Note: the PDK is modified. The flow below ran on IHP SG13G2 with a modified .lib file, in which the cells' delays, pin capacitances and power were randomly rescaled. The results are therefore not those of the original IHP SG13G2. The other PDK files (.lef, .gds, wire RC) are unchanged.

### config.mk
export PLATFORM = ihp-sg13g2
export DESIGN_NAME = instruction_fetch
export DESIGN_NICKNAME = d
export VERILOG_FILES = /design/src/rtl/instruction_fetch.sv
export SDC_FILE = /design/constraint.sdc
export NUM_CORES = 1
export LEC_CHECK = 0
export BUFFER_PORTS_ARGS = -buffer_cell sg13g2_buf_4
export CAP_MARGIN = 20
export CORE_ASPECT_RATIO = 0.6
export CORE_MARGIN = 30
export CORE_UTILIZATION = 62
export DETAILED_ROUTE_END_ITERATION = 10
export GPL_TIMING_DRIVEN = 0
export LIB_FILES = /design/modified/sg13g2_stdcell_typ_1p20V_25C.lib
export PLACE_DENSITY_LB_ADDON = 0.05
export SYNTH_ARGS = -nofsm -noshare
export SYNTH_HDL_FRONTEND = slang
export SYNTH_SLANG_ARGS = --single-unit
### constraint.sdc
create_clock -name clk -period 5.8 [get_ports clk]
set_input_delay 1.74 -clock clk [delete_from_list [all_inputs] [get_ports clk]]
set_output_delay 1.74 -clock clk [all_outputs]
set_load 0.005 [all_outputs]
### src/rtl/instruction_fetch.sv
// Fetch stage: walks the PC, issues one-cycle word reads and buffers {pc, word} in a prefetch FIFO.
// Optional performance counters are built when FETCH_PERF_EN is defined.
module instruction_fetch #(
   parameter logic [31:0] RESET_PC  = 32'h0000_0000,
   parameter logic [31:0] PC_STEP   = 32'd4,
   parameter int unsigned DEPTH     = 4,
   parameter logic [31:0] HALT_WORD = 32'h0000_0000
) (
   input  logic        clk,
   input  logic        reset,
   output logic [31:0] read_address,
   output logic [2:0]  funct3,
   input  logic [31:0] read_data,
   output logic        instr_valid,
   input  logic        instr_ready,
   output logic [31:0] instr_data,
   output logic [31:0] instr_pc,
   input  logic        redirect_valid,
   input  logic [31:0] redirect_pc,
   output logic        halted,
   output logic [31:0] perf_fetched,
   output logic [31:0] perf_stalls
);

   localparam int unsigned AW = (DEPTH > 1) ? $clog2(DEPTH) : 1;
   localparam int unsigned CW = AW + 1;
   localparam logic [CW-1:0] DEPTH_C = CW'(DEPTH);

   typedef enum logic [0:0] {
      ST_RUN  = 1'b0,
      ST_HALT = 1'b1
   } state_t;

   state_t        state_r;
   state_t        state_next_s;
   logic [31:0]   pc_r;
   logic [31:0]   pc_q_r;
   logic          issue_q_r;
   logic          halted_r;
   logic [CW-1:0] count_r;
   logic [CW-1:0] count_next_s;
   logic [CW-1:0] occupancy_s;
   logic [AW-1:0] wr_ptr_r;
   logic [AW-1:0] rd_ptr_r;
   logic [31:0]   data_mem_r [DEPTH];
   logic [31:0]   pc_mem_r   [DEPTH];
   logic          deq_s;
   logic          resp_s;
   logic          push_s;
   logic          halt_seen_s;
   logic          issue_s;

   assign read_address = pc_r;
   assign funct3       = 3'b010;
   assign instr_valid  = (count_r != {CW{1'b0}});
   assign instr_data   = data_mem_r[rd_ptr_r];
   assign instr_pc     = pc_mem_r[rd_ptr_r];
   assign halted       = halted_r;

   // Issue decision, response classification and next-state/occupancy.
   always_comb begin
      deq_s        = instr_valid && instr_ready && !redirect_valid;
      occupancy_s  = count_r + CW'(issue_q_r) - CW'(deq_s);
      // Responses arriving after the halt word are speculative and dropped.
      resp_s       = issue_q_r && !redirect_valid && (state_r == ST_RUN);
      halt_seen_s  = resp_s && (read_data == HALT_WORD);
      push_s       = resp_s && (read_data != HALT_WORD);
      issue_s      = (state_r == ST_RUN) && !redirect_valid && (occupancy_s < DEPTH_C);
      state_next_s = state_r;
      count_next_s = count_r;
      if (redirect_valid) begin
         state_next_s = ST_RUN;
         count_next_s = {CW{1'b0}};
      end else begin
         if (halt_seen_s) begin
            state_next_s = ST_HALT;
         end else begin
            state_next_s = state_r;
         end
         case ({push_s, deq_s})
            2'b10:   count_next_s = count_r + CW'(1'b1);
            2'b01:   count_next_s = count_r - CW'(1'b1);
            default: count_next_s = count_r;
         endcase
      end
   end

   // PC, outstanding-read flag, FSM state and FIFO pointers.
   always_ff @(posedge clk) begin
      if (reset) begin
         pc_r      <= RESET_PC;
         pc_q_r    <= 32'h0000_0000;
         issue_q_r <= 1'b0;
         state_r   <= ST_RUN;
         halted_r  <= 1'b0;
         count_r   <= {CW{1'b0}};
         wr_ptr_r  <= {AW{1'b0}};
         rd_ptr_r  <= {AW{1'b0}};
      end else begin
         state_r  <= state_next_s;
         halted_r <= (state_next_s == ST_HALT);
         count_r  <= count_next_s;
         if (redirect_valid) begin
            pc_r      <= redirect_pc;
            issue_q_r <= 1'b0;
            wr_ptr_r  <= {AW{1'b0}};
            rd_ptr_r  <= {AW{1'b0}};
         end else begin
            issue_q_r <= issue_s;
            if (issue_s) begin
               pc_r   <= pc_r + PC_STEP;
               pc_q_r <= pc_r;
            end
            if (push_s) begin
               wr_ptr_r <= wr_ptr_r + AW'(1'b1);
            end
            if (deq_s) begin
               rd_ptr_r <= rd_ptr_r + AW'(1'b1);
            end
         end
      end
   end

   // FIFO storage; cleared on reset so the head reads zero until filled.
   always_ff @(posedge clk) begin
      if (reset) begin
         for (int unsigned i = 0; i < DEPTH; i++) begin
            data_mem_r[i] <= 32'h0000_0000;
            pc_mem_r[i]   <= 32'h0000_0000;
         end
      end else if (push_s) begin
         data_mem_r[wr_ptr_r] <= read_data;
         pc_mem_r[wr_ptr_r]   <= pc_q_r;
      end
   end

`ifdef FETCH_PERF_EN
   logic [31:0] perf_fetched_r;
   logic [31:0] perf_stalls_r;

   // Saturating accepted-instruction and RUN-starvation counters.
   always_ff @(posedge clk) begin
      if (reset) begin
         perf_fetched_r <= 32'h0000_0000;
         perf_stalls_r  <= 32'h0000_0000;
      end else begin
         if (deq_s && (perf_fetched_r != 32'hFFFF_FFFF)) begin
            perf_fetched_r <= perf_fetched_r + 32'd1;
         end
         if ((state_r == ST_RUN) && !instr_valid && (perf_stalls_r != 32'hFFFF_FFFF)) begin
            perf_stalls_r <= perf_stalls_r + 32'd1;
         end
      end
   end

   assign perf_fetched = perf_fetched_r;
   assign perf_stalls  = perf_stalls_r;
`else
   assign perf_fetched = 32'h0000_0000;
   assign perf_stalls  = 32'h0000_0000;
`endif

   instruction_fetch_checker #(.DEPTH(DEPTH), .CW(CW)) u_checker (
      .clk   (clk),
      .reset (reset),
      .count (count_r)
   );

endmodule

// Occupancy bound for the prefetch FIFO.
module instruction_fetch_checker #(
   parameter int unsigned DEPTH = 4,
   parameter int unsigned CW    = 3
) (
   input logic          clk,
   input logic          reset,
   input logic [CW-1:0] count
);

   localparam logic [CW-1:0] DEPTH_C = CW'(DEPTH);

   a_count_bound: assert property (@(posedge clk) disable iff (reset) (count <= DEPTH_C));

endmodule

### ihp-sg13g2_excerpts/config.mk
# Excerpt of ihp-sg13g2/config.mk
# A value set with ?= is a default, which the design's own settings replace.
export DONT_USE_CELLS += \
sg13g2_lgcp_1 \
sg13g2_sighold \
sg13g2_slgcp_1 \
sg13g2_dfrbp_2
export MIN_ROUTING_LAYER    ?= Metal2
export MAX_ROUTING_LAYER    ?= Metal5
### ihp-sg13g2_excerpts/tech.lef
# Excerpt of ihp-sg13g2/lef/sg13g2_tech.lef
LAYER Metal2
  TYPE ROUTING ;
  DIRECTION VERTICAL ;
  PITCH 0.48 ;
  WIDTH 0.20 ;
END Metal2
LAYER Metal3
  TYPE ROUTING ;
  DIRECTION HORIZONTAL ;
  PITCH 0.42 ;
  WIDTH 0.20 ;
END Metal3
LAYER Metal4
  TYPE ROUTING ;
  DIRECTION VERTICAL ;
  PITCH 0.48 ;
  WIDTH 0.20 ;
END Metal4
LAYER Metal5
  TYPE ROUTING ;
  DIRECTION HORIZONTAL ;
  PITCH 0.42 ;
  WIDTH 0.20 ;
END Metal5
# Excerpt of ihp-sg13g2/lef/sg13g2_stdcell.lef
SITE CoreSite
  CLASS CORE ;
  SIZE 0.48 BY 3.78 ;
END CoreSite
### ihp-sg13g2_excerpts/setRC.tcl
# Excerpt of ihp-sg13g2/setRC.tcl
# kohm/um and pF/um, for estimates until the routed wires are extracted.
set_layer_rc -layer Metal2 -resistance 2.53519E-03 -capacitance 1.69121E-04
set_layer_rc -layer Metal3 -resistance 1.54329E-03 -capacitance 1.82832E-04
set_layer_rc -layer Metal4 -resistance 6.31424E-04 -capacitance 1.66454E-04
set_layer_rc -layer Metal5 -resistance 6.84051E-04 -capacitance 8.57431E-05
set_wire_rc -signal -resistance 2.07259E-03 -capacitance 1.73072E-04
set_wire_rc -clock -resistance 2.48603E-03 -capacitance 1.44812E-04
### ihp-sg13g2_excerpts/modified/cells.lib
/* modified .lib: these are not the original PDK's values */
/* Excerpt of the modified library that the flow read. It holds, for a selection of cell families,
   the type with the most total area after synthesis (run 1). It also covers part of the worst setup
   path after synthesis (run 1). Delay tables are given for some arcs of that path, cut to the rows
   and columns near its slews and loads. The other tables are samples, cut to their first index
   points. Other cells, attributes and tables are omitted. */
/* /design/modified/sg13g2_stdcell_typ_1p20V_25C.lib (modified) */
library (sg13g2_stdcell_typ_1p20V_25C) {
  delay_model : table_lookup;
  capacitive_load_unit (1,pf);
  leakage_power_unit : "1pW";
  time_unit : "1ns";
  voltage_unit : "1V";
  nom_voltage : 1.2;
  power_lut_template (POWER_7x7ds1) {
    variable_1 : input_transition_time;
    variable_2 : total_output_net_capacitance;
  }
  lu_table_template (TIMING_DELAY_7x7ds1) {
    variable_1 : input_net_transition;
    variable_2 : total_output_net_capacitance;
  }
  power_lut_template (passive_POWER_7x1ds1) {
    variable_1 : input_transition_time;
  }
  cell (sg13g2_a21oi_1) {
    area : 9.072;
    cell_leakage_power : 85.8578;
    pin (Y) {
      direction : "output";
      function : "!((A1*A2)+B1)";
      max_capacitance : 0.3;
      timing () {
        related_pin : "A2";
        timing_sense : negative_unate;
        timing_type : combinational;
        cell_rise (TIMING_DELAY_7x7ds1) {
          index_1 ("0.0186, 0.0966");
          index_2 ("0.001, 0.0234");
          values ( \
            "0.0769237, 0.261031", \
            "0.116374, 0.307492" \
          );
        }
      }
    }
    pin (A1) {
      direction : "input";
      capacitance : 0.00286322;
    }
    pin (A2) {
      direction : "input";
      capacitance : 0.00289702;
    }
    pin (B1) {
      direction : "input";
      capacitance : 0.00273438;
    }
  }
  cell (sg13g2_and2_1) {
    area : 9.072;
    cell_leakage_power : 86.6943;
    pin (X) {
      direction : "output";
      function : "(A*B)";
      max_capacitance : 0.3;
      timing () {
        related_pin : "A";
        timing_sense : positive_unate;
        timing_type : combinational;
        cell_rise (TIMING_DELAY_7x7ds1) {
          index_1 ("0.0186, 0.0966, 0.174");
          index_2 ("0.001, 0.0234, 0.039");
          values ( \
            "0.0735902, 0.149941, 0.198451", \
            "0.109321, 0.186752, 0.235178", \
            "0.132768, 0.211116, 0.259793" \
          );
        }
      }
    }
    pin (A) {
      direction : "input";
      capacitance : 0.00264426;
    }
    pin (B) {
      direction : "input";
      capacitance : 0.00263756;
    }
  }
  cell (sg13g2_buf_1) {
    area : 7.2576;
    cell_leakage_power : 40.8173;
    pin (X) {
      direction : "output";
      function : "A";
      max_capacitance : 0.3;
    }
    pin (A) {
      direction : "input";
      capacitance : 0.00242183;
    }
  }
  cell (sg13g2_buf_2) {
    area : 9.072;
    pin (X) {
      direction : "output";
      function : "A";
      max_capacitance : 0.6;
      timing () {
        related_pin : "A";
        timing_sense : positive_unate;
        timing_type : combinational;
        cell_rise (TIMING_DELAY_7x7ds1) {
          index_1 ("0.0186, 0.0966");
          index_2 ("0.001, 0.0468");
          values ( \
            "0.0728888, 0.164063", \
            "0.121561, 0.21414" \
          );
        }
        cell_fall (TIMING_DELAY_7x7ds1) {
          index_1 ("0.0186, 0.0966, 0.174");
          index_2 ("0.001, 0.0468, 0.078");
          values ( \
            "0.079362, 0.159338, 0.205018", \
            "0.126527, 0.208194, 0.253984", \
            "0.157537, 0.241679, 0.287668" \
          );
        }
      }
    }
    pin (A) {
      direction : "input";
      capacitance : 0.00280261;
    }
  }
  cell (sg13g2_buf_4) {
    area : 14.5152;
    pin (X) {
      direction : "output";
      function : "A";
      max_capacitance : 1.2;
      timing () {
        related_pin : "A";
        timing_sense : positive_unate;
        timing_type : combinational;
        cell_rise (TIMING_DELAY_7x7ds1) {
          index_1 ("0.0186, 0.0966");
          index_2 ("0.001, 0.0936");
          values ( \
            "0.0921215, 0.190414", \
            "0.146331, 0.24616" \
          );
        }
      }
    }
    pin (A) {
      direction : "input";
      capacitance : 0.0039613;
    }
  }
  cell (sg13g2_dfrbpq_1) {
    area : 48.9888;
    cell_leakage_power : 306.31;
    pin (Q) {
      direction : "output";
      function : "IQ";
      max_capacitance : 0.3;
      timing () {
        related_pin : "CLK";
        timing_sense : non_unate;
        timing_type : rising_edge;
        cell_rise (TIMING_DELAY_7x7ds1) {
          index_1 ("0.0186, 0.0966");
          index_2 ("0.001, 0.0234");
          values ( \
            "0.246973, 0.350058", \
            "0.306335, 0.410329" \
          );
        }
      }
    }
    pin (CLK) {
      direction : "input";
      capacitance : 0.00285277;
      internal_power () {
        rise_power (passive_POWER_7x1ds1) {
          index_1 ("0.0186, 0.0966, 0.174");
          values ( \
            "0.00806416, 0.00778216, 0.00780144" \
          );
        }
      }
    }
    pin (D) {
      direction : "input";
      capacitance : 0.00146221;
    }
    pin (RESET_B) {
      direction : "input";
      capacitance : 0.00523926;
    }
    ff (IQ,IQN) {
      clear : "RESET_B'";
      clocked_on : "CLK";
      next_state : "D";
    }
  }
  cell (sg13g2_inv_1) {
    area : 5.4432;
    cell_leakage_power : 37.1719;
    pin (Y) {
      direction : "output";
      function : "!(A)";
      max_capacitance : 0.3;
      timing () {
        related_pin : "A";
        timing_sense : negative_unate;
        timing_type : combinational;
        cell_rise (TIMING_DELAY_7x7ds1) {
          index_1 ("0.0186, 0.0966, 0.174");
          index_2 ("0.001, 0.0234, 0.039");
          values ( \
            "0.0263228, 0.108668, 0.164015", \
            "0.0509868, 0.163045, 0.220598", \
            "0.0633079, 0.206118, 0.270383" \
          );
        }
      }
    }
    pin (A) {
      direction : "input";
      capacitance : 0.00301082;
    }
  }
  cell (sg13g2_mux4_1) {
    area : 38.1024;
    cell_leakage_power : 283.635;
    pin (X) {
      direction : "output";
      function : "(A0*(!S0*!S1))+(A1*(S0*!S1))+(A2*(!S0*S1))+(A3*(S0*S1))";
      max_capacitance : 0.3;
      timing () {
        related_pin : "A0";
        timing_sense : positive_unate;
        timing_type : combinational;
        cell_rise (TIMING_DELAY_7x7ds1) {
          index_1 ("0.0186, 0.0966, 0.174");
          index_2 ("0.001, 0.0234, 0.039");
          values ( \
            "0.155367, 0.245408, 0.29622", \
            "0.192604, 0.282797, 0.333629", \
            "0.223743, 0.315008, 0.365863" \
          );
        }
      }
      internal_power () {
        related_pin : "S1";
        rise_power (POWER_7x7ds1) {
          index_1 ("0.0186, 0.0966, 0.174");
          index_2 ("0.001, 0.0234, 0.039");
          values ( \
            "0.00788266, 0.00819981, 0.00824825", \
            "0.00819366, 0.00857781, 0.00860303", \
            "0.00848193, 0.00877248, 0.0088488" \
          );
        }
      }
    }
    pin (A0) {
      direction : "input";
      capacitance : 0.00308846;
    }
    pin (A1) {
      direction : "input";
      capacitance : 0.00306331;
    }
    pin (A2) {
      direction : "input";
      capacitance : 0.00308697;
    }
    pin (A3) {
      direction : "input";
      capacitance : 0.00315552;
    }
    pin (S0) {
      direction : "input";
      capacitance : 0.00915615;
    }
    pin (S1) {
      direction : "input";
      capacitance : 0.00557004;
    }
  }
  cell (sg13g2_nand2_1) {
    area : 7.2576;
    cell_leakage_power : 29.2484;
    pin (Y) {
      direction : "output";
      function : "!(A*B)";
      max_capacitance : 0.3;
      internal_power () {
        related_pin : "B";
        rise_power (POWER_7x7ds1) {
          index_1 ("0.0186, 0.0966");
          index_2 ("0.001, 0.0234, 0.039");
          values ( \
            "0.00224424, 0.00241398, 0.00238558", \
            "0.00206872, 0.00225736, 0.00226334" \
          );
        }
      }
    }
    pin (A) {
      direction : "input";
      capacitance : 0.00401144;
    }
    pin (B) {
      direction : "input";
      capacitance : 0.00413959;
    }
  }
  cell (sg13g2_nand2b_1) {
    area : 9.072;
    pin (Y) {
      direction : "output";
      function : "!(!A_N*B)";
      max_capacitance : 0.3;
      timing () {
        related_pin : "A_N";
        timing_sense : positive_unate;
        timing_type : combinational;
        cell_rise (TIMING_DELAY_7x7ds1) {
          index_1 ("0.0186, 0.0966, 0.174");
          index_2 ("0.001, 0.0234");
          values ( \
            "0.0854274, 0.192803", \
            "0.140123, 0.248435", \
            "0.174619, 0.283922" \
          );
        }
      }
    }
    pin (A_N) {
      direction : "input";
      capacitance : 0.00311663;
    }
    pin (B) {
      direction : "input";
      capacitance : 0.00420526;
    }
  }
  cell (sg13g2_nand3b_1) {
    area : 12.7008;
    pin (Y) {
      direction : "output";
      function : "!(!A_N*B*C)";
      max_capacitance : 0.3;
      timing () {
        related_pin : "A_N";
        timing_sense : positive_unate;
        timing_type : combinational;
        cell_fall (TIMING_DELAY_7x7ds1) {
          index_1 ("0.0186, 0.0966, 0.174");
          index_2 ("0.001, 0.0234");
          values ( \
            "0.124883, 0.351053", \
            "0.176643, 0.402845", \
            "0.208496, 0.43482" \
          );
        }
      }
    }
    pin (A_N) {
      direction : "input";
      capacitance : 0.00308936;
    }
    pin (B) {
      direction : "input";
      capacitance : 0.0041326;
    }
    pin (C) {
      direction : "input";
      capacitance : 0.00415588;
    }
  }
  cell (sg13g2_nor4_1) {
    area : 10.8864;
    cell_leakage_power : 38.9071;
    pin (Y) {
      direction : "output";
      function : "!(A+B+C+D)";
      max_capacitance : 0.3;
      timing () {
        related_pin : "A";
        timing_sense : negative_unate;
        timing_type : combinational;
        cell_rise (TIMING_DELAY_7x7ds1) {
          index_1 ("0.0186, 0.0966, 0.174");
          index_2 ("0.001, 0.0234, 0.039");
          values ( \
            "0.110076, 0.363472, 0.537671", \
            "0.134103, 0.388239, 0.56288", \
            "0.150111, 0.406583, 0.581569" \
          );
        }
      }
    }
    pin (A) {
      direction : "input";
      capacitance : 0.00430092;
    }
    pin (B) {
      direction : "input";
      capacitance : 0.00432432;
    }
    pin (C) {
      direction : "input";
      capacitance : 0.00428016;
    }
    pin (D) {
      direction : "input";
      capacitance : 0.00407893;
    }
  }
  cell (sg13g2_o21ai_1) {
    area : 9.072;
    cell_leakage_power : 46.8568;
    pin (Y) {
      direction : "output";
      function : "!((A1+A2)*B1)";
      max_capacitance : 0.3;
      timing () {
        related_pin : "A2";
        timing_sense : negative_unate;
        timing_type : combinational;
        cell_rise (TIMING_DELAY_7x7ds1) {
          index_1 ("0.0966, 0.174");
          index_2 ("0.001, 0.0234");
          values ( \
            "0.0958082, 0.274671", \
            "0.118311, 0.312607" \
          );
        }
      }
    }
    pin (A1) {
      direction : "input";
      capacitance : 0.00475389;
    }
    pin (A2) {
      direction : "input";
      capacitance : 0.00471025;
    }
    pin (B1) {
      direction : "input";
      capacitance : 0.00452558;
    }
  }
  cell (sg13g2_or3_1) {
    area : 12.7008;
    cell_leakage_power : 57.3038;
    pin (X) {
      direction : "output";
      function : "(A+B+C)";
      max_capacitance : 0.3;
      timing () {
        related_pin : "A";
        timing_sense : positive_unate;
        timing_type : combinational;
        cell_rise (TIMING_DELAY_7x7ds1) {
          index_1 ("0.0186, 0.0966, 0.174");
          index_2 ("0.001, 0.0234");
          values ( \
            "0.0981257, 0.200939", \
            "0.160272, 0.263685", \
            "0.202523, 0.307596" \
          );
        }
      }
    }
    pin (A) {
      direction : "input";
      capacitance : 0.0035541;
    }
    pin (B) {
      direction : "input";
      capacitance : 0.00346285;
    }
    pin (C) {
      direction : "input";
      capacitance : 0.00329222;
    }
  }
  cell (sg13g2_tiehi) {
    area : 7.2576;
    cell_leakage_power : 24.3878;
    pin (L_HI) {
      direction : "output";
      function : "1";
    }
  }
  cell (sg13g2_xnor2_1) {
    area : 14.5152;
    cell_leakage_power : 105.174;
    pin (Y) {
      direction : "output";
      function : "!(A^B)";
      max_capacitance : 0.3;
      timing () {
        related_pin : "A";
        timing_sense : non_unate;
        timing_type : combinational;
        cell_rise (TIMING_DELAY_7x7ds1) {
          index_1 ("0.0186, 0.0966, 0.174");
          index_2 ("0.001, 0.0234");
          values ( \
            "0.0511323, 0.17523", \
            "0.0770215, 0.205468", \
            "0.0931044, 0.231585" \
          );
        }
      }
    }
    pin (A) {
      direction : "input";
      capacitance : 0.00545314;
    }
    pin (B) {
      direction : "input";
      capacitance : 0.00493566;
    }
  }
}
(results with the modified .lib)
# Use of the excerpt's cells after synthesis (run 1)
synth_cell_usage:
  columns: ["lib_cell", "n", "total_area_um2"]
  rows:
  - ["dfrbpq_1", 331, 16215.3]
  - ["nand2_1", 536, 3890.1]
  - ["mux4_1", 64, 2438.6]
  - ["a21oi_1", 262, 2376.9]
  - ["buf_1", 128, 929.0]
  - ["o21ai_1", 91, 825.6]
  - ["buf_2", 65, 589.7]
  - ["inv_1", 80, 435.5]
  - ["xnor2_1", 23, 333.8]
  - ["nor4_1", 19, 206.8]
  - ["and2_1", 8, 72.6]
  - ["buf_4", 5, 72.6]
  - ["nand3b_1", 5, 63.5]
  - ["or3_1", 5, 63.5]
  - ["nand2b_1", 4, 36.3]
  - ["tiehi", 1, 7.3]
  - ["types not in the excerpt (17)", 89, 879.8]
  - ["total", 1716, 29436.6]

# Worst setup path after synthesis (run 1), arc by arc
# No wires, ideal clock.
synth_launch:
  path_type: "input-to-reg"
  port_arrival_ns: 1.7400
synth_arcs:
  columns: ["lib_cell", "pins", "edges", "input_transition_ns", "load_cap_pF", "arc_delay_ns"]
  rows:
  - ["buf_2", "A to X", "fall to fall", 0.0000, 0.0207, 0.1023]
  - ["nand3b_1", "A_N to Y", "fall to fall", 0.0569, 0.0044, 0.1851]
  - ["o21ai_1", "A2 to Y", "fall to rise", 0.1165, 0.0026, 0.1143]
  - ["a21o_1", "B1 to X", "rise to rise", 0.0838, 0.0028, 0.1217]
  - ["buf_2", "A to X", "rise to rise", 0.0430, 0.0319, 0.1500]
  - ["nand2b_1", "A_N to Y", "rise to rise", 0.0983, 0.0028, 0.1498]
  - ["buf_2", "A to X", "rise to rise", 0.0712, 0.0253, 0.1546]
  - ["buf_4", "A to X", "rise to rise", 0.0826, 0.0430, 0.1818]
  - ["nand2_1", "B to Y", "rise to fall", 0.0790, 0.0028, 0.1027]
  - ["a21oi_1", "A2 to Y", "fall to rise", 0.0844, 0.0014, 0.1140]
synth_capture:
  arrival_time_ns: 3.1164
  t_required_ns: 5.5868
  path_slack_ns: 2.4704

(results with the modified .lib)
==> flow_metrics.tcl, run 1 <==
set metrics [dict create \
    wire_per_inst_um 30.9 \
    cts_buffer_depth 3 \
    cts_tree "done" \
    finalWorstSetupSlack_ns 1.15 \
    whs_ns 0.474 \
    hold_violations 0 \
    seqPwrFrac_pct 49.7 \
    switchingPower_uw 920 \
    gp_congestion 0.557 \
    dieArea_um2 78100 \
    period_minus_slack_ns 4.65 \
    wl_metal4_mm 2.59 \
    drt_iter0_drc 775 \
    synthTopCellsByArea "dfrbpq_1 (55%), nand2_1 (13%), mux4_1 (8.3%)" \
    cts.sinks 331 \
    clk_pin_slew_worst_paths_ns 0.03 \
    setup_tns_ns 0 \
    fin_util_pct 81.7 \
    route.detailed.drc 0 \
    grt_max_degree 9 \
    firstDrtPassIters 4 \
    postCtsSetupBuffers 0 \
    grt.overflow.total 0 \
    combPwrFrac_pct 5.3 \
    synth_common_cells "nand2_1 (536), dfrbpq_1 (331), a21oi_1 (262)" \
    reg2reg_to "data_mem_r[2][27]" \
    initial_core_util_pct 63.0 \
    worstPathArrival_ns 2.91 \
    area_growth_syn_to_layout_pct 29.5 \
    ys_seq_area_share_pct 55.1 \
    critPathRequiredTime_ns 4.06 \
    critPathKind "flop to output pin" \
    ff2ff_path_depth 11 \
    crit_path_end_kind "output pin" \
    avgSynthCellArea_um2 17.2 \
    rows 44 \
    status "completed" \
    vias 14100 \
    r2r_start "issue_q_r" \
    power_mw 4.65 \
    die_h_um 229 \
    cp_max_fo 8 \
    finalClockSkew_ns 0.00438 \
    p_clk_share_pct 45.0 \
    grtUsageTotal_pct 12.5 \
    drt.antenna.violating_nets 0 \
    finalCritPeriodShare_pct 80.2 \
    ys_types 33 \
    drive_above_1_share_pct 12.0 \
    vias_per_cell 5.75 \
    wl_metal3_mm 35.5 \
    yosys_most_used_dff "dfrbpq_1" \
    synth_area_um2 29400 \
    synth_largest_area_cell "dfrbpq_1" \
    drv_fanout 0 \
    num_tap_cells 0 \
    grt_pass1_vias 14600 \
    ir_worst_vdd_mv 1.92 \
    p_int_mw 3.73 \
    clock_latency_ns 0.38 \
    tightest_slew_ns 0.673 \
    tritoncts.num_buffers 51 \
    cts.htree.levels 3 \
    netlist.area_leader.share_pct 55.1 \
    worstHoldPathType "flop to flop" \
    maxCapViolations 0 \
    portBuffers 163 \
    coreArea_um2 46700 \
    synth_seq_cells 331 \
    wl_metal2_mm 37.0 \
    cts-root-buf "buf_16" \
    io_pins 233 \
    min_from "rd_ptr_r[1]" \
    r2r_slack_ns 2.63 \
    synth_cells 1716 \
    slew_headroom_pct 73.1 \
    switching_share_pct 19.8 \
    rsz0062_at_grt "no" \
    final_nets 2510 \
    antenna_found_initial 0 \
    ctsResizeCount 0 \
    yosys_warnings 1 \
    power_leakage_nw 364 \
    cellPowerDensity_nw_per_um2 122 \
    yosysMostFrequentCell "nand2_1" \
    die_w_um 341 \
    cts_hold_buffers 0 \
    whs_path_depth 2 \
    preCtsSetupSlack_ns 0.999 \
    worst_setup_path_start_kind "flop" \
    wl_mm 75.6 \
    maxSlewViolCount 0 \
    hpwl_mm 59.1 \
    fmax_mhz 215 \
    diodes 0 \
    grt_pass1_wl_mm 112 \
    setup_viol 0 \
]
[worst max-delay path: stages, from the launching register on]
cell      delay [ns]
dfrbpq_1        0.26
buf_1           0.23
buf_1           0.47
buf_1           0.36
buf_1           0.61
mux4_1          0.46
buf_4           0.14
[state kept, by name, indices dropped and copies added (netlist names), named ones only]
name	count
data_mem_r	128
pc_q_r	32
pc_mem_r	128
count_r	3
rd_ptr_r	2
halted	1
issue_q_r	1
wr_ptr_r	2
read_address	32
[worst max-delay path by stage]
stage                     depth (start not counted)           start  slack (ns)           endpoint
final                                             6            flop        1.15        instr_pc[5]
after detailed placement                         13   read_data[11]         1.0  data_mem_r[1][21]
after CTS                                         6            flop        1.13        instr_pc[5]
after floorplan                                  10  redirect_valid        2.47         pc_q_r[31]
after global routing                              6            flop        1.00        instr_pc[5]
after global placement                           10   read_data[11]        1.67  data_mem_r[3][30]
[layer usage]
| layer | part of all wire, % | global-route usage [%] |
|---|---|---|
| Metal5 | 0.76 | 0.313 |
| Metal4 | 3.4 | 0.293 |
| Metal3 | 47 | 21.4 |
| Metal2 | 49 | 28.8 |
[through the flow]
| step | instance area, um2 | std cells |
|---|---|---|
| finish | 38100 | 2447 |
| global route | 38100 | 2447 |
| CTS | 38100 | 2447 |
| detailed placement | 35500 | 2389 |
| global placement | 34700 | 2275 |
| floorplan | 32300 | 2112 |
[layout by cell type, fill, tap and decap left out]
cell type    n
nand2_1    536
tiehi      332
dfrbpq_1   331
a21oi_1    262
buf_1      242
buf_4      168
o21ai_1     91
inv_1       80
tielo       66
buf_2       65
mux4_1      64
buf_16      58
nor2_1      27
xnor2_1     23
nor4_1      19
nor3_1      17
nand3_1     10
and2_1       8
nand3b_1     5
or3_1        5
nand4_1      5
a22oi_1      5
nand2b_1     4
and4_1       4
and3_1       4
nor2b_1      3
xor2_1       3
a21o_1       2
mux2_1       2
nor3_2       2
or2_1        1
nor2_2       1
or4_1        1
a221oi_1     1
[layout make-up]
| cell class | count | area [um2] |
|---|---|---|
| Fill cell | 1792 | 8570 |
| Multi-Input combinational cell | 1105 | 11200 |
| Buffer | 198 | 1590 |
| Inverter | 80 | 435 |
| Sequential cell | 331 | 16200 |
| Clock buffer | 58 | 2630 |
| Timing Repair Buffer | 277 | 3190 |
| Tie cell | 398 | 2890 |
[kinds of logic after synthesis]
| group | synth area share (%) |
|---|---|
| other | 0.0493 |
| multiplexers | 8.41 |
| XOR/XNOR | 1.28 |
| buffers and inverters | 6.88 |
| AND/OR/NAND/NOR | 17.1 |
| flip-flops | 55.1 |
| AO/OA/AOI/OAI | 11.2 |
[power groups by stage]
stage	Sequential [mW]	Combinational, mW	Clock, mW
final	2.31	0.248	2.09
after global routing	2.31	0.271	2.17
after CTS	2.31	0.235	2.09
after detailed placement	2.33	0.233	0
after global placement	2.33	0.216	0
after floorplan	2.32	0.121	0
Note: power is estimated with default switching activity, not from simulation.
==> run 2, diff against run 1 <==
--- a/config.mk
+++ b/config.mk
@@ -9,7 +9,7 @@
 export CAP_MARGIN = 20
 export CORE_ASPECT_RATIO = 0.6
 export CORE_MARGIN = 30
-export CORE_UTILIZATION = 62
+export CORE_UTILIZATION = 58
 export DETAILED_ROUTE_END_ITERATION = 10
 export GPL_TIMING_DRIVEN = 0
 export LIB_FILES = /design/modified/sg13g2_stdcell_typ_1p20V_25C.lib
==> constraint.sdc (replaced) <==
create_clock -name clk -period 4.3 [get_ports clk]
set_input_delay 1.29 -clock clk [delete_from_list [all_inputs] [get_ports clk]]
set_output_delay 1.29 -clock clk [all_outputs]
set_load 0.005 [all_outputs]
(results with the modified .lib)
==> run 2 against run 1 <==
Die area grew 5.4%. Final cell count is the same. Clock power grew 36%. Sequential power grew 35%. Largest power group unchanged. Via count shrank 2.4%. Largest cell class unchanged. Critical path depth grew 7. Non-clock buffer count is the same. Sequential cell count is the same.
==> flow_metrics.tcl, run 2 (same netlist as run 1, synthesis figures left out) <==
set metrics [dict create \
    cts-root-buf "buf_16" \
    hpwl_mm 58.9 \
    wl_metal4_mm 2.29 \
    clock_latency_ns 0.39 \
    area_growth_syn_to_layout_pct 29.6 \
    power_leakage_nw 455 \
    crit_path_end_kind "flop" \
    setup_tns_ns 0 \
    finalWorstSetupSlack_ns 0.119 \
    finalCritPeriodShare_pct 97.2 \
    cts_buffer_depth 3 \
    fin_util_pct 75.5 \
    slowest_stage "buf_1" \
    wl_mm 74.5 \
    preCtsSetupSlack_ns -0.146 \
    postCtsSetupBuffers 0 \
    drt_iter0_drc 715 \
    worst_setup_path_start_kind "input port" \
    portBuffers 163 \
    initial_core_util_pct 58.3 \
    final_nets 2510 \
    grt_pass1_wl_mm 110 \
    rows 46 \
    worstPathCellList "buf_4 > nor4_1 > and4_1 > a21oi_1 > buf_2 > buf_1 > nand2_1 > buf_2 > buf_1 > buf_2 > buf_1 > nand2_1 > a21oi_1" \
    gp_congestion 0.538 \
    clk_pin_slew_worst_paths_ns 0.03 \
    drive_above_1_share_pct 12.3 \
    critPathRequiredTime_ns 4.43 \
    grt_pass1_vias 14200 \
    grt.overflow.total 0 \
    period_minus_slack_ns 4.18 \
    tritoncts.num_buffers 51 \
    cp_max_fo 8 \
    route.detailed.drc 0 \
    vias_per_cell 5.62 \
    coreArea_um2 50500 \
    ir_worst_vdd_mv 4.73 \
    worstHoldPathType "flop to flop" \
    wl_metal3_mm 35.3 \
    io_pins 233 \
    wire_per_inst_um 30.5 \
    wl_metal2_mm 36.9 \
    cts.sinks 331 \
    vias 13700 \
    die_h_um 235 \
    tightest_slew_ns 0.613 \
    fmax_mhz 239 \
    drv_fanout 0 \
    diodes 0 \
    critPathKind "input port to flop" \
    maxSlewViolCount 0 \
    antenna_found_initial 0 \
    die_w_um 351 \
    rsz0062_at_grt "no" \
    top_regs "data_mem_r: 128 flops, pc_mem_r: 128 flops" \
    power_mw 6.29 \
    hold_violations 0 \
    drt.antenna.violating_nets 0 \
    dieArea_um2 82300 \
    grtUsageTotal_pct 11.7 \
    layout_commonest_cell "nand2_1" \
    slew_headroom_pct 75.5 \
    num_tap_cells 0 \
    critPathMaxStageDelay_ns 0.44 \
    cts_tree "done" \
    firstDrtPassIters 5 \
    cellPowerDensity_nw_per_um2 165 \
    cts.htree.levels 3 \
    layout_common_cells "nand2_1 (536), tiehi (332), dfrbpq_1 (331), a21oi_1 (262), buf_1 (236)" \
    status "completed" \
    grt_max_degree 9 \
    maxCapViolations 0 \
    worstPathArrival_ns 4.32 \
    finalClockSkew_ns 0.00865 \
    setup_viol 0 \
]
## run 2: cell count changes in the layout (fill, tap and decap cells not counted)
cell / change
buf_1: -6
buf_2: +6
## run 2: final timing paths
path / slack (ns) / startpoint / endpoint / depth (start not counted)
setup / recovery: 0.12 / read_data[2] / pc_mem_r[2][18] / 13
hold / removal: 0.47 / rd_ptr_r[1] / rd_ptr_r[1] / 2
setup reg to reg: 1.25 / halted / data_mem_r[2][27] / 12
hold reg to reg: 0.47 / rd_ptr_r[1] / rd_ptr_r[1] / 2
## run 2: final cells by class
type / count / area, um2
sequential: 331 / 16200
fill: 2182 / 12300
multi-input combinational: 1105 / 11200
timing repair buffer: 277 / 3200
tie: 398 / 2890
clock buffer: 58 / 2630
buffer: 198 / 1590
inverter: 80 / 435
## run 2: repair_timing
item                                    in CTS  in global routing
gates resized for setup                      0                  6
hold buffers                                 0                  0
hold endpoints to repair                     0                  0
endpoints found under the setup margin       0                 29
## run 2: worst max-delay path, delay by kind of cell
kind / cells / cell delay, ns
simple gates: 4 / 0.97
compound gates: 2 / 0.33
buf+inv: 7 / 1.72
## run 2: layer usage
| layer | part of all wire [%] | vias to the layer above | track usage [%] |
|---|---|---|---|
| Metal1 | - | 7051 | - |
| Metal2 | 50 | 6339 | 27.0 |
| Metal3 | 47 | 352 | 20.0 |
| Metal4 | 3.1 | 2 | 0.305 |
| Metal5 | 0.013 | - | 0.00415 |
## run 2: stage by stage
stage               instance area [um2]  hold WS [ns]  instances
floorplan                         32300         0.427       2112
global placement                  34700         0.446       2275
detailed placement                35500         0.447       2389
CTS                               38100         0.467       2447
global route                      38100         0.486       2447
finish                            38100         0.471       2447
## run 2: report_power, final
part	internal (mW)	switching [mW]	total [mW]
clock network	1.84	1.01	2.84
logic	0.121	0.208	0.329
registers	3.08	0.0412	3.12
